This design was run with a modified .lib file in place of the original IHP SG13G2 PDK's. Gate delays, capacitances and power were changed (see the excerpt below), so these are not the results of the original IHP SG13G2. The PDK's .lef, .gds and wire RC files are unchanged.

--- config.mk ---
export PLATFORM = ihp-sg13g2
export DESIGN_NAME = message_assembler
export DESIGN_NICKNAME = d
export VERILOG_FILES = /design/src/rtl/message_assembler.sv
export SDC_FILE = /design/constraint.sdc
export NUM_CORES = 1
export LEC_CHECK = 0
export BUFFER_PORTS_ARGS = -buffer_cell sg13g2_buf_4
export CAP_MARGIN = 20
export CELL_PAD_IN_SITES_DETAIL_PLACEMENT = 0
export CELL_PAD_IN_SITES_GLOBAL_PLACEMENT = 1
export CORE_MARGIN = 20
export CORE_UTILIZATION = 29
export CTS_CLUSTER_DIAMETER = 60
export DETAILED_ROUTE_END_ITERATION = 8
export LIB_FILES = /design/modified/sg13g2_stdcell_typ_1p20V_25C.lib
export PLACE_DENSITY_LB_ADDON = 0.1
export SLEW_MARGIN = 20
export SYNTH_ARGS = -nofsm -noshare
export SYNTH_HDL_FRONTEND = slang
export SYNTH_SLANG_ARGS = --single-unit
--- constraint.sdc ---
create_clock -name clk -period 1 [get_ports clk]
set_input_delay 0.15 -clock clk [delete_from_list [all_inputs] [get_ports clk]]
set_output_delay 0.15 -clock clk [all_outputs]
set_load 0.005 [all_outputs]
--- src/rtl/message_assembler.sv ---
// ---------------------------------------------------------------------------
// message_assembler
//
// Receive-side message builder for the chat-bot UART link. Bytes arriving from
// the UART receiver are shifted in one per strobe; after MSG_BYTES of them the
// full word is handed to the consumer on a held output with a ready/ack
// handshake. If the consumer has not taken the previous message when a new
// one completes, the new one is dropped and the sticky overrun flag is set.
//
// Optional build macro: MSG_TIMEOUT_EN
//   When defined, a partial message that sees no byte for TIMEOUT_CYCLES
//   cycles is discarded and timeout_flag pulses for one cycle. When not
//   defined, partial messages wait indefinitely and timeout_flag is 0.
//
// Parameters
//   MSG_BYTES       bytes per message (2..16)
//   TIMEOUT_CYCLES  idle cycles before a partial message is discarded (>= 2)
//
// Ports
//   clk                     system clock, rising edge
//   reset                   synchronous, active-high reset
//   Byte_In                 received byte, valid with the strobe
//   byte_has_been_received  one strobe per byte (a held level = N bytes)
//   message_ack             consumer has taken Message_Out
//   Message_Out             last delivered message, first byte in the MSBs
//   message_ready           Message_Out holds an unconsumed message
//   overrun                 sticky: a completed message was dropped
//   byte_count              bytes collected for the message in progress
//   timeout_flag            one-cycle pulse when a partial message is dropped
// ---------------------------------------------------------------------------
module message_assembler #(
    parameter int MSG_BYTES      = 8,
    parameter int TIMEOUT_CYCLES = 100000
) (
    input  logic                             clk,
    input  logic                             reset,
    input  logic [7:0]                       Byte_In,
    input  logic                             byte_has_been_received,
    input  logic                             message_ack,
    output logic [8*MSG_BYTES-1:0]           Message_Out,
    output logic                             message_ready,
    output logic                             overrun,
    output logic [$clog2(MSG_BYTES+1)-1:0]   byte_count,
    output logic                             timeout_flag
);

    localparam int              CW       = $clog2(MSG_BYTES + 1);
    localparam logic [CW-1:0]   LAST_IDX = CW'(MSG_BYTES - 1);

    typedef enum logic {
        IDLE,
        COLLECT
    } state_t;

    state_t                      r_state;
    state_t                      w_nextState;
    logic [CW-1:0]               r_byteCount;
    logic [CW-1:0]               w_nextCount;
    logic [8*(MSG_BYTES-1)-1:0]  r_sreg;
    logic [8*MSG_BYTES-1:0]      w_candidate;
    logic [8*MSG_BYTES-1:0]      r_message;
    logic                        r_ready;
    logic                        r_overrun;
    logic                        r_timeoutFlag;
    logic                        w_complete;
    logic                        w_timeout;

    // Only the first MSG_BYTES-1 bytes need storage; the final byte is taken
    // straight from the input in the completing cycle.
    assign w_candidate = {r_sreg, Byte_In};
    assign w_complete  = byte_has_been_received && (r_byteCount == LAST_IDX);

`ifdef MSG_TIMEOUT_EN
    localparam int            IW         = (TIMEOUT_CYCLES > 2) ? $clog2(TIMEOUT_CYCLES) : 1;
    localparam logic [IW-1:0] IDLE_LIMIT = IW'(TIMEOUT_CYCLES - 1);

    logic [IW-1:0] r_idleCount;

    // A strobe in the limit cycle takes precedence, so the timeout is only
    // raised when no byte arrives.
    assign w_timeout = (r_state == COLLECT) && !byte_has_been_received &&
                       (r_idleCount == IDLE_LIMIT);

    // Counts consecutive byte-free cycles while a message is partially built.
    always_ff @(posedge clk) begin
        if (reset) begin
            r_idleCount <= '0;
        end else if (byte_has_been_received || (r_state == IDLE) || w_timeout) begin
            r_idleCount <= '0;
        end else begin
            r_idleCount <= r_idleCount + IW'(1);
        end
    end
`else
    logic w_unusedTimeoutCfg;

    assign w_timeout          = 1'b0;
    assign w_unusedTimeoutCfg = (TIMEOUT_CYCLES >= 2);
`endif

    // Next-state logic: every strobe advances the count; the completing
    // strobe wraps straight back to IDLE so collection never stalls.
    always_comb begin
        w_nextState = r_state;
        w_nextCount = r_byteCount;
        if (byte_has_been_received) begin
            if (w_complete) begin
                w_nextState = IDLE;
                w_nextCount = '0;
            end else begin
                w_nextState = COLLECT;
                w_nextCount = r_byteCount + CW'(1);
            end
        end else if (w_timeout) begin
            w_nextState = IDLE;
            w_nextCount = '0;
        end
    end

    // State and byte counter registers.
    always_ff @(posedge clk) begin
        if (reset) begin
            r_state     <= IDLE;
            r_byteCount <= '0;
        end else begin
            r_state     <= w_nextState;
            r_byteCount <= w_nextCount;
        end
    end

    // Shift register, delivery and handshake. A completion that coincides
    // with an ack replaces the held message instead of counting as overrun.
    always_ff @(posedge clk) begin
        if (reset) begin
            r_sreg        <= '0;
            r_message     <= '0;
            r_ready       <= 1'b0;
            r_overrun     <= 1'b0;
            r_timeoutFlag <= 1'b0;
        end else begin
            r_timeoutFlag <= w_timeout;
            if (byte_has_been_received) begin
                r_sreg <= w_candidate[8*(MSG_BYTES-1)-1:0];
            end else if (w_timeout) begin
                r_sreg <= '0;
            end

            if (w_complete) begin
                if (!r_ready || message_ack) begin
                    r_message <= w_candidate;
                    r_ready   <= 1'b1;
                end else begin
                    r_overrun <= 1'b1;
                end
            end else if (r_ready && message_ack) begin
                r_ready <= 1'b0;
            end
        end
    end

    assign Message_Out   = r_message;
    assign message_ready = r_ready;
    assign overrun       = r_overrun;
    assign byte_count    = r_byteCount;
    assign timeout_flag  = r_timeoutFlag;

endmodule

--- ihp-sg13g2_excerpts/config.mk ---
# Excerpt of ihp-sg13g2/config.mk
# The design's config.mk overrides what is set with ?=.
export DONT_USE_CELLS += \
sg13g2_lgcp_1 \
sg13g2_sighold \
sg13g2_slgcp_1 \
sg13g2_dfrbp_2
export CORE_MARGIN ?= 17.5
export PLACE_DENSITY ?= 0.65
export MIN_ROUTING_LAYER    ?= Metal2
export MAX_ROUTING_LAYER    ?= Metal5
--- ihp-sg13g2_excerpts/tech.lef ---
# Excerpt of ihp-sg13g2/lef/sg13g2_tech.lef
LAYER Metal2
  TYPE ROUTING ;
  DIRECTION VERTICAL ;
  PITCH 0.48 ;
  WIDTH 0.20 ;
END Metal2
LAYER Metal3
  TYPE ROUTING ;
  DIRECTION HORIZONTAL ;
  PITCH 0.42 ;
  WIDTH 0.20 ;
END Metal3
LAYER Metal4
  TYPE ROUTING ;
  DIRECTION VERTICAL ;
  PITCH 0.48 ;
  WIDTH 0.20 ;
END Metal4
LAYER Metal5
  TYPE ROUTING ;
  DIRECTION HORIZONTAL ;
  PITCH 0.42 ;
  WIDTH 0.20 ;
END Metal5
# Excerpt of ihp-sg13g2/lef/sg13g2_stdcell.lef
SITE CoreSite
  CLASS CORE ;
  SIZE 0.48 BY 3.78 ;
END CoreSite
--- ihp-sg13g2_excerpts/setRC.tcl ---
# Excerpt of ihp-sg13g2/setRC.tcl
# kohm/um and pF/um, for estimates until the routed wires are extracted.
set_layer_rc -layer Metal2 -resistance 2.53519E-03 -capacitance 1.69121E-04
set_layer_rc -layer Metal3 -resistance 1.54329E-03 -capacitance 1.82832E-04
set_layer_rc -layer Metal4 -resistance 6.31424E-04 -capacitance 1.66454E-04
set_layer_rc -layer Metal5 -resistance 6.84051E-04 -capacitance 8.57431E-05
set_wire_rc -signal -resistance 2.07259E-03 -capacitance 1.73072E-04
set_wire_rc -clock -resistance 2.48603E-03 -capacitance 1.44812E-04
--- ihp-sg13g2_excerpts/modified/cells.lib ---
/* modified .lib: these are not the original PDK's values */
/* Excerpt of the modified library that the flow read. Cells: for some kinds of gate, the type with
   the most total area after synthesis of the first run. It also covers part of the worst setup path
   after synthesis of the first run. Some of that path's arcs have their delay table, with only the
   index points near the path's slews and loads. Where several tables fit an arc's edges, the
   slowest sets its delay; tables that set no delay on this path are left out. Further tables are
   examples, with their first few index points only. Other cells, attributes and tables are omitted.
   */
/* /design/modified/sg13g2_stdcell_typ_1p20V_25C.lib (modified) */
library (sg13g2_stdcell_typ_1p20V_25C) {
  delay_model : table_lookup;
  capacitive_load_unit (1,pf);
  leakage_power_unit : "1pW";
  time_unit : "1ns";
  voltage_unit : "1V";
  input_threshold_pct_fall : 50;
  input_threshold_pct_rise : 50;
  nom_voltage : 1.2;
  output_threshold_pct_fall : 50;
  output_threshold_pct_rise : 50;
  slew_lower_threshold_pct_fall : 20;
  slew_lower_threshold_pct_rise : 20;
  slew_upper_threshold_pct_fall : 80;
  slew_upper_threshold_pct_rise : 80;
  power_lut_template (POWER_7x7ds1) {
    variable_1 : input_transition_time;
    variable_2 : total_output_net_capacitance;
  }
  lu_table_template (TIMING_DELAY_7x7ds1) {
    variable_1 : input_net_transition;
    variable_2 : total_output_net_capacitance;
  }
  power_lut_template (passive_POWER_7x1ds1) {
    variable_1 : input_transition_time;
  }
  cell (sg13g2_a21oi_1) {
    area : 9.072;
    cell_leakage_power : 51.5147;
    pin (Y) {
      direction : "output";
      function : "!((A1*A2)+B1)";
      timing () {
        related_pin : "A1";
        timing_sense : negative_unate;
        timing_type : combinational;
        cell_rise (TIMING_DELAY_7x7ds1) {
          index_1 ("0.0186, 0.0966, 0.174");
          index_2 ("0.001, 0.0234, 0.039");
          values ( \
            "0.0361209, 0.137601, 0.206927", \
            "0.0559388, 0.162595, 0.232247", \
            "0.0667872, 0.183608, 0.254146" \
          );
        }
      }
    }
    pin (A1) {
      direction : "input";
      capacitance : 0.00274267;
    }
    pin (A2) {
      direction : "input";
      capacitance : 0.00277504;
    }
    pin (B1) {
      direction : "input";
      capacitance : 0.00261924;
    }
  }
  cell (sg13g2_and4_1) {
    area : 14.5152;
    cell_leakage_power : 75.9545;
    pin (X) {
      direction : "output";
      function : "(A*B*C*D)";
      timing () {
        related_pin : "A";
        timing_sense : positive_unate;
        timing_type : combinational;
        cell_rise (TIMING_DELAY_7x7ds1) {
          index_1 ("0.0186, 0.0966, 0.174");
          index_2 ("0.001, 0.0234");
          values ( \
            "0.0614428, 0.106191", \
            "0.0776844, 0.122803", \
            "0.0909495, 0.136563" \
          );
        }
      }
    }
    pin (A) {
      direction : "input";
      capacitance : 0.00253565;
    }
    pin (B) {
      direction : "input";
      capacitance : 0.0026705;
    }
    pin (C) {
      direction : "input";
      capacitance : 0.00266557;
    }
    pin (D) {
      direction : "input";
      capacitance : 0.00267409;
    }
  }
  cell (sg13g2_buf_16) {
    area : 45.36;
    cell_leakage_power : 1011.33;
    pin (X) {
      direction : "output";
      function : "A";
      timing () {
        related_pin : "A";
        timing_sense : positive_unate;
        timing_type : combinational;
        cell_rise (TIMING_DELAY_7x7ds1) {
          index_1 ("0.0186, 0.0966, 0.174");
          index_2 ("0.001, 0.3744");
          values ( \
            "0.0302236, 0.0701687", \
            "0.0505494, 0.091139", \
            "0.063734, 0.105412" \
          );
        }
      }
    }
    pin (A) {
      direction : "input";
      capacitance : 0.0160269;
    }
  }
  cell (sg13g2_buf_8) {
    area : 23.5872;
    pin (X) {
      direction : "output";
      function : "A";
      timing () {
        related_pin : "A";
        timing_sense : positive_unate;
        timing_type : combinational;
        cell_rise (TIMING_DELAY_7x7ds1) {
          index_1 ("0.0186, 0.0966");
          index_2 ("0.001, 0.1872");
          values ( \
            "0.03017, 0.0695039", \
            "0.0505864, 0.0905553" \
          );
        }
      }
    }
    pin (A) {
      direction : "input";
      capacitance : 0.00805183;
    }
  }
  cell (sg13g2_dfrbpq_1) {
    area : 48.9888;
    cell_leakage_power : 270.573;
    pin (Q) {
      direction : "output";
      function : "IQ";
      timing () {
        related_pin : "CLK";
        timing_sense : non_unate;
        timing_type : rising_edge;
        cell_rise (TIMING_DELAY_7x7ds1) {
          index_1 ("0.0186, 0.0966, 0.174");
          index_2 ("0.001, 0.0234, 0.039");
          values ( \
            "0.0937872, 0.132934, 0.158923", \
            "0.11633, 0.155821, 0.18188", \
            "0.131731, 0.17115, 0.197203" \
          );
        }
      }
    }
    pin (CLK) {
      direction : "input";
      capacitance : 0.00240962;
      internal_power () {
        rise_power (passive_POWER_7x1ds1) {
          index_1 ("0.0186, 0.0966, 0.174");
          values ( \
            "0.00718042, 0.00692933, 0.00694648" \
          );
        }
      }
    }
    pin (D) {
      direction : "input";
      capacitance : 0.00123507;
    }
    pin (RESET_B) {
      direction : "input";
      capacitance : 0.00442539;
    }
    ff (IQ,IQN) {
      clear : "RESET_B'";
      clocked_on : "CLK";
      next_state : "D";
    }
  }
  cell (sg13g2_inv_1) {
    area : 5.4432;
    cell_leakage_power : 26.4613;
    pin (Y) {
      direction : "output";
      function : "!(A)";
      timing () {
        related_pin : "A";
        timing_sense : negative_unate;
        timing_type : combinational;
        cell_rise (TIMING_DELAY_7x7ds1) {
          index_1 ("0.0186, 0.0966, 0.174");
          index_2 ("0.001, 0.0234, 0.039");
          values ( \
            "0.0137783, 0.0568809, 0.0858518", \
            "0.0266884, 0.0853439, 0.115469", \
            "0.0331377, 0.10789, 0.141529" \
          );
        }
      }
    }
    pin (A) {
      direction : "input";
      capacitance : 0.00344094;
    }
  }
  cell (sg13g2_mux2_1) {
    area : 18.144;
    cell_leakage_power : 103.462;
    pin (X) {
      direction : "output";
      function : "(!S*A0)+(S*A1)";
      timing () {
        related_pin : "S";
        timing_sense : negative_unate;
        timing_type : combinational;
        when : "(A0 * !A1)";
        cell_fall (TIMING_DELAY_7x7ds1) {
          index_1 ("0.0186, 0.0966");
          index_2 ("0.001, 0.0234, 0.039");
          values ( \
            "0.113658, 0.167841, 0.197465", \
            "0.141033, 0.195158, 0.224882" \
          );
        }
      }
      internal_power () {
        related_pin : "S";
        rise_power (POWER_7x7ds1) {
          index_1 ("0.0186, 0.0966");
          index_2 ("0.001, 0.0234, 0.039");
          values ( \
            "0.00680758, 0.00709303, 0.00711365", \
            "0.00673907, 0.00701005, 0.00705385" \
          );
        }
      }
    }
    pin (A0) {
      direction : "input";
      capacitance : 0.00233566;
    }
    pin (A1) {
      direction : "input";
      capacitance : 0.00242307;
    }
    pin (S) {
      direction : "input";
      capacitance : 0.00424226;
    }
  }
  cell (sg13g2_nand2b_1) {
    area : 9.072;
    cell_leakage_power : 48.8748;
    pin (Y) {
      direction : "output";
      function : "!(!A_N*B)";
    }
    pin (A_N) {
      direction : "input";
      capacitance : 0.00183859;
    }
    pin (B) {
      direction : "input";
      capacitance : 0.0024808;
    }
  }
  cell (sg13g2_nand3_1) {
    area : 9.072;
    pin (Y) {
      direction : "output";
      function : "!(A*B*C)";
      timing () {
        related_pin : "A";
        timing_sense : negative_unate;
        timing_type : combinational;
        cell_fall (TIMING_DELAY_7x7ds1) {
          index_1 ("0.0186, 0.0966");
          index_2 ("0.001, 0.0234");
          values ( \
            "0.0259185, 0.106343", \
            "0.0409582, 0.128078" \
          );
        }
      }
    }
    pin (A) {
      direction : "input";
      capacitance : 0.00236141;
    }
    pin (B) {
      direction : "input";
      capacitance : 0.00246778;
    }
    pin (C) {
      direction : "input";
      capacitance : 0.00244292;
    }
  }
  cell (sg13g2_nor2b_1) {
    area : 9.072;
    cell_leakage_power : 88.5754;
    pin (Y) {
      direction : "output";
      function : "!(A+!B_N)";
      internal_power () {
        related_pin : "B_N";
        rise_power (POWER_7x7ds1) {
          index_1 ("0.0186, 0.0966");
          index_2 ("0.001, 0.0234, 0.039");
          values ( \
            "0.0038856, 0.00403455, 0.00402391", \
            "0.00379687, 0.00398753, 0.00407096" \
          );
        }
      }
    }
    pin (A) {
      direction : "input";
      capacitance : 0.003362;
    }
    pin (B_N) {
      direction : "input";
      capacitance : 0.00260582;
    }
  }
  cell (sg13g2_nor4_2) {
    area : 21.7728;
    pin (Y) {
      direction : "output";
      function : "!(A+B+C+D)";
      timing () {
        related_pin : "C";
        timing_sense : negative_unate;
        timing_type : combinational;
        cell_rise (TIMING_DELAY_7x7ds1) {
          index_1 ("0.0186, 0.0966");
          index_2 ("0.001, 0.0468, 0.078");
          values ( \
            "0.0548938, 0.219904, 0.330569", \
            "0.069099, 0.235577, 0.346577" \
          );
        }
      }
    }
    pin (A) {
      direction : "input";
      capacitance : 0.00662271;
    }
    pin (B) {
      direction : "input";
      capacitance : 0.00657473;
    }
    pin (C) {
      direction : "input";
      capacitance : 0.00652287;
    }
    pin (D) {
      direction : "input";
      capacitance : 0.00636407;
    }
  }
  cell (sg13g2_tiehi) {
    area : 7.2576;
    cell_leakage_power : 33.0977;
    pin (L_HI) {
      direction : "output";
      function : "1";
    }
  }
  cell (sg13g2_xnor2_1) {
    area : 14.5152;
    cell_leakage_power : 105.174;
    pin (Y) {
      direction : "output";
      function : "!(A^B)";
      timing () {
        related_pin : "A";
        timing_sense : non_unate;
        timing_type : combinational;
        cell_rise (TIMING_DELAY_7x7ds1) {
          index_1 ("0.0186, 0.0966");
          index_2 ("0.001, 0.0234, 0.039");
          values ( \
            "0.041885, 0.14354, 0.212787", \
            "0.0630921, 0.168309, 0.237837" \
          );
        }
      }
    }
    pin (A) {
      direction : "input";
      capacitance : 0.00545314;
    }
    pin (B) {
      direction : "input";
      capacitance : 0.00493566;
    }
  }
}
Results with the modified .lib:
# The excerpt's cells in the synthesized netlist of the first run
synth_cell_usage:
  columns: ["cell", "count", "area_um2"]
  rows:
  - ["dfrbpq_1", 126, 6172.6]
  - ["nor2b_1", 129, 1170.3]
  - ["mux2_1", 64, 1161.2]
  - ["a21oi_1", 58, 526.2]
  - ["nand2b_1", 56, 508.0]
  - ["buf_16", 6, 272.2]
  - ["buf_8", 2, 47.2]
  - ["xnor2_1", 2, 29.0]
  - ["nor4_2", 1, 21.8]
  - ["nand3_1", 2, 18.1]
  - ["inv_1", 3, 16.3]
  - ["and4_1", 1, 14.5]
  - ["tiehi", 1, 7.3]
  - ["other types (7)", 98, 725.8]
  - ["all cells", 549, 10690.4]

# Cell delays on the worst setup path before layout of the first run
# Ideal clock, no wire load.
synth_launch:
  path_kind: "input to register"
  port_arrival_ns: 0.1500
synth_path_arcs:
  columns: ["cell", "pins", "edges", "input_slew_ns", "fanout", "load_cap_pF", "arc_delay_ns", "t_out_ns"]
  rows:
  - ["buf_8", "A to X", "rise to rise", 0.0000, 8, 0.0178, 0.0288, 0.1788]
  - ["nand3_1", "A to Y", "rise to fall", 0.0117, 2, 0.0114, 0.0617, 0.2405]
  - ["nor4_2", "C to Y", "fall to rise", 0.0698, 1, 0.0082, 0.0903, 0.3308]
  - ["buf_8", "A to X", "rise to rise", 0.0802, 10, 0.1149, 0.0707, 0.4014]
  - ["buf_16", "A to X", "rise to rise", 0.0383, 10, 0.0428, 0.0398, 0.4413]
  - ["mux2_1", "S to X", "rise to fall", 0.0138, 1, 0.0012, 0.1126, 0.5538]
synth_path_end:
  arrival_time_ns: 0.5538
  required_ns: 0.9283
  path_slack_ns: 0.3745

Results with the modified .lib:
==> results of run 1 <==
==> layout by cell type, fill, tap and decap left out, types with 2 or more instances in the layout <==
cell / n
nand3_1: 2
nor2_1: 4
buf_16: 16
buf_1: 55
inv_1: 3
xnor2_1: 2
buf_8: 33
nand2_1: 57
nand2b_1: 56
tiehi: 126
buf_4: 81
dfrbpq_1: 126
buf_2: 11
a21oi_1: 58
nor2b_1: 129
mux2_1: 64
==> kinds of logic after synthesis <==
logic type	Yosys count	share of synthesized area [%]
simple gates	251	20.4
mux	64	10.9
other cells	2	0.136
flops	126	57.7
xor+xnor	3	0.407
buf+inv	45	5.50
compound gates	58	4.92
==> tightest hold or removal path: cells and delay by family <==
family / cells / cell delay [ns]
AOI/OAI and AO/OA: 1 / 0.03
buffers and inverters: 1 / 0.03
and+or+nand+nor: 1 / 0.02
==> final timing paths <==
check,startpoint,endpoint,slack [ns],cells after the start
max,byte_count[1]$_SDFFE_PP0P_,Message_Out[1]$_SDFFE_PP0P_,0.25,5
min,Byte_In[5],r_sreg[5]$_SDFFE_PP0P_,0.08,3
max reg2reg,byte_count[1]$_SDFFE_PP0P_,Message_Out[1]$_SDFFE_PP0P_,0.25,5
min reg2reg,r_sreg[51]$_SDFFE_PP0P_,r_sreg[51]$_SDFFE_PP0P_,0.18,2
==> state kept, by name, summed over array words and instances (netlist names) <==
name           flops
Message_Out       64
r_sreg            56
byte_count         4
message_ready      1
overrun            1
==> where the power goes <==
group | total, W | switching [W] | internal (W)
Combinational | 0.000289 | 0.000188 | 0.000101
Clock | 0.00474 | 0.00174 | 0.00300
Sequential | 0.00451 | 0.0000228 | 0.00449
Total | 0.00954 | 0.00195 | 0.00759
==> metal layers <==
layer / part of all wire, % / GRT usage (%) / routed length, um / vias to the layer above
Metal4: 0.056 / 0 / 11 / 0
Metal5: 0 / 0 / 0 / -
Metal2: 56 / 12.1 / 11000 / 1767
Metal1: - / - / - / 2308
Metal3: 44 / 8.21 / 8710 / 3
==> area by class of cell <==
cell class,instances,area share (%)
Sequential cell,126,43.5
Timing Repair Buffer,145,11.7
Tie cell,127,6.49
Multi-Input combinational cell,376,27.6
Inverter,3,0.115
Clock buffer,51,10.7
==> metrics by stage <==
stage	cell area, um2	instances	power [W]	setup slack [ns]	hold WS (ns)
2_1_floorplan	11600	674	0.00472	0.374	0.164
3_5_place_dp	12700	777	0.00482	0.153	0.175
4_1_cts	14200	828	0.00966	0.207	0.0702
3_3_place_gp	12700	777	0.00482	0.178	0.173
6_report	14200	828	0.00954	0.248	0.0829
5_1_grt	14200	828	0.00996	0.146	0.0731
==> results.yml, run 1 <==
timing:
  setup_tns_ns: 0
  finalClockSkew_ns: 0.00338
  timing.final.crit_period_ns: 0.752
  max_freq_ghz: 1.33
  drv_fanout: 1
  slew_headroom_pct: 95.2
  hold_violations: 0
  tightest_slew_ns: 0.121
  fin_crit_sh_pct: 75.2
  setup_viol: 0
  rsz0062_at_grt: "false"
  drv_slew: 0
cts:
  cts_num_sinks: 126
  cts_hold_buf: 0
  clk_latency_ns: 0.18
  htreeDepth: 5
  cts_made_buffers: 49
  clk_path_buf_depth: 3
  cts-root-buf: "buf_8"
  path_clk_slew_ns: 0.01
  cts_setup_buffers: 0
  cts_resized: 0
  cts_tree: "done"
routing:
  vias_per_cell: 4.93
  drt_iter0_drc: 106
  wl_per_cell_um: 23.8
  vias: 4078
  drtPass1Iterations: 4
  drc: 0
  routed_wl_um: 19700
  antenna_left: 0
flow_run:
  drv_cap: 0
critical_path:
  cp.arrival_ns: 0.85
  cp_slowest_cell: "mux2_1"
  crit_family: "buffers and inverters"
  crit_path_max_fanout: 8
  crit_required_ns: 1.10
  path_class: "reg -> reg"
  cp-end-kind: "register"
  cp_common_cell: "buf_1"
  startpoint_type: "register"
  path_buf_inv: 2
  crit_chain: "nand3_1 > nor4_2 > buf_1 > buf_1 > mux2_1"
  crit_path_max_incr_delay_ns: 0.15
floorplan:
  dieArea_um2: 53800
  start_util_pct: 29.5
  core_area_um2: 36200
  rows: 50
  die_w_um: 232
  ios: 83
  tapCellCount: 0
  chipHeight_um: 232
finish:
  multi_input_area_um2: 3920
  nets: 840
  utilization_pct: 39.2
  layout-drive-gt1-share_pct: 17.1
  diodes: 0
  final-seq-area_um2: 6170
  n_fill_cell: 2259
  syn_to_final_growth_pct: 32.9
run_status:
  violations: "max-fanout violations"
  status: "complete, but fails checks"
logic_synthesis:
  netlist_instances: 549
  syn_area_per_cell_um2: 19.5
  synth.most_common_cell: "nor2b_1"
  synth.top_cells.by_count: "nor2b_1, dfrbpq_1, mux2_1"
  synth.ff_latch_count: 126
  synth_flop_cell: "dfrbpq_1"
  synth.distinct_cells: 20
  yosysTopAreaCell: "dfrbpq_1"
  netlist_area_um2: 10700
  yosysTopAreaCellShare_pct: 57.7
  ys_warn_count: 1
  synth.area.top_cells: "dfrbpq_1, nor2b_1, mux2_1, a21oi_1, nand2b_1"
  yosysSeqAreaShare_pct: 57.7
global_routing:
  overflow: 0
  antenna_found_initial: 0
  groute.usage.overall_pct: 4.98
  grt_pass1_vias: 4580
  grt_max_degree: 17
  grt_first_pass_wirelength_um: 30800
power_and_ir_drop:
  p_per_area_nw_per_um2: 672
  p_leak_nw: 840
  irDropWorstVdd_mv: 25.7
placement:
  dpl.hpwl_um: 15300
  place.gp.congestion: 0.509
  io_buffers: 81
min_path:
  hp-class: "in -> reg"
Note: power is estimated with default switching activity, not from simulation.
==> run 2, diff against run 1 <==
==> constraint.sdc (replaced) <==
create_clock -name clk -period 0.8 [get_ports clk]
set_input_delay 0.12 -clock clk [delete_from_list [all_inputs] [get_ports clk]]
set_output_delay 0.12 -clock clk [all_outputs]
set_load 0.005 [all_outputs]
Results with the modified .lib:
==> results.yml, run 2 (synthesis results as in run 1) <==
routing:
  drt_iter0_drc: 99
  drtPass1Iterations: 4
  vias: 4136
  routed_wl_um: 20200
  antenna_left: 0
  wl_metal3_um: 8900
  wl_per_cell_um: 24.0
  routedLengthmetal2_um: 11100
  vias_per_cell: 4.94
  drc: 0
  wl_metal4_um: 105
global_routing:
  grt_max_degree: 17
  grt_first_pass_wirelength_um: 32000
  antenna_found_initial: 0
  overflow: 0
  grt_pass1_vias: 4650
  groute.usage.overall_pct: 5.20
finish:
  mostFrequentLayoutCell: "nor2b_1"
  final_cell_mix: "nor2b_1, dfrbpq_1, tiehi, buf_4, buf_1"
  diodes: 0
  largest_register_ffs: 64
  syn_to_final_growth_pct: 34.3
  layout-drive-gt1-share_pct: 16.9
  utilization_pct: 39.7
  nets: 850
  n_fill_cell: 2257
timing:
  rsz0062_at_grt: "false"
  fin_crit_sh_pct: 83.8
  tightest_slew_ns: 0.149
  hold_slack_ns: 0.0489
  fin_ws_ns: 0.130
  max_freq_ghz: 1.49
  setup_tns_ns: 0
  finalClockSkew_ns: 0.00408
  drv_slew: 0
  slew_headroom_pct: 94.0
  drv_fanout: 1
  setup_viol: 0
  timing.final.crit_period_ns: 0.670
  hold_violations: 0
floorplan:
  core_area_um2: 36200
  rows: 50
  dieArea_um2: 53800
  ios: 83
  start_util_pct: 29.5
  tapCellCount: 0
  chipHeight_um: 232
  die_w_um: 232
critical_path:
  cp.arrival_ns: 0.77
  crit_required_ns: 0.90
  cp-end-kind: "register"
  path_class: "reg -> reg"
  startpoint_type: "register"
  crit_path_max_fanout: 8
cts:
  cts-root-buf: "buf_8"
  htreeDepth: 5
  cts_made_buffers: 49
  cts_num_sinks: 126
  cts_tree: "done"
  cts_hold_buf: 0
  path_clk_slew_ns: 0.01
  cts_setup_buffers: 0
  clk_path_buf_depth: 3
  clk_latency_ns: 0.18
  cts_resized: 0
power_and_ir_drop:
  irDropWorstVdd_mv: 10.2
  p_per_area_nw_per_um2: 833
  p_leak_nw: 837
placement:
  io_buffers: 81
  place.gp.congestion: 0.511
  dpl.hpwl_um: 15600
  pre_cts_ws_ns: 0.0527
min_path:
  hp-class: "in -> reg"
run_status:
  violations: "max-fanout violations"
  status: "complete, but fails checks"
flow_run:
  drv_cap: 0
## run 2: cell count changes in the layout (fill, tap and decap cells not counted), sizes merged
cell / change
buf: +10
## run 2: power breakdown
| group | total [W] | internal (W) | switching, W |
|---|---|---|---|
| sequential | 0.00564 | 0.00561 | 0.0000247 |
| clock | 0.00595 | 0.00374 | 0.00220 |
| combinational | 0.000376 | 0.000130 | 0.000247 |
## run 2: worst paths after layout
| path | start | slack, ns | to | cells past startpoint |
|---|---|---|---|---|
| max | byte_count[2]$_SDFFE_PP0P_ | 0.13 | Message_Out[11]$_SDFFE_PP0P_ | 6 |
| min | Byte_In[5] | 0.05 | r_sreg[5]$_SDFFE_PP0P_ | 3 |
| max reg2reg | byte_count[2]$_SDFFE_PP0P_ | 0.13 | Message_Out[11]$_SDFFE_PP0P_ | 6 |
| min reg2reg | overrun$_SDFFE_PP0P_ | 0.18 | overrun$_SDFFE_PP0P_ | 2 |
## run 2: critical path: stages, from the launching register on
cell and delay [ns]:
dfrbpq_1 0.13, inv_1 0.05, nor4_2 0.12, buf_2 0.07, buf_8 0.04, buf_4 0.06, mux2_1 0.12
## run 2: final cells by class
| type | instances | area, um2 | share of cell area [%] |
|---|---|---|---|
| clock buffer | 51 | 1520 | 10.6 |
| timing repair buffer | 155 | 1810 | 12.6 |
| sequential | 126 | 6170 | 43.0 |
| inverter | 3 | 16.3 | 0.114 |
| tie | 127 | 922 | 6.42 |
| multi-input combinational | 376 | 3920 | 27.3 |
## run 2: through the flow
| step | instance area, um2 | total power [W] | cells |
|---|---|---|---|
| finish | 14400 | 0.0120 | 838 |
| global route | 14400 | 0.0125 | 838 |
| CTS | 14400 | 0.0121 | 838 |
| detailed placement | 12800 | 0.00604 | 787 |
| global placement | 12800 | 0.00604 | 787 |
| floorplan | 11600 | 0.00590 | 674 |
## run 2: per-layer routing
layer / GRT usage (%) / up-vias / part of all wire (%)
Metal1: - / 2331 / -
Metal2: 12.9 / 1787 / 55
Metal4: 0 / 0 / 0.52
Metal5: 0 / - / 0
Metal3: 8.41 / 18 / 44
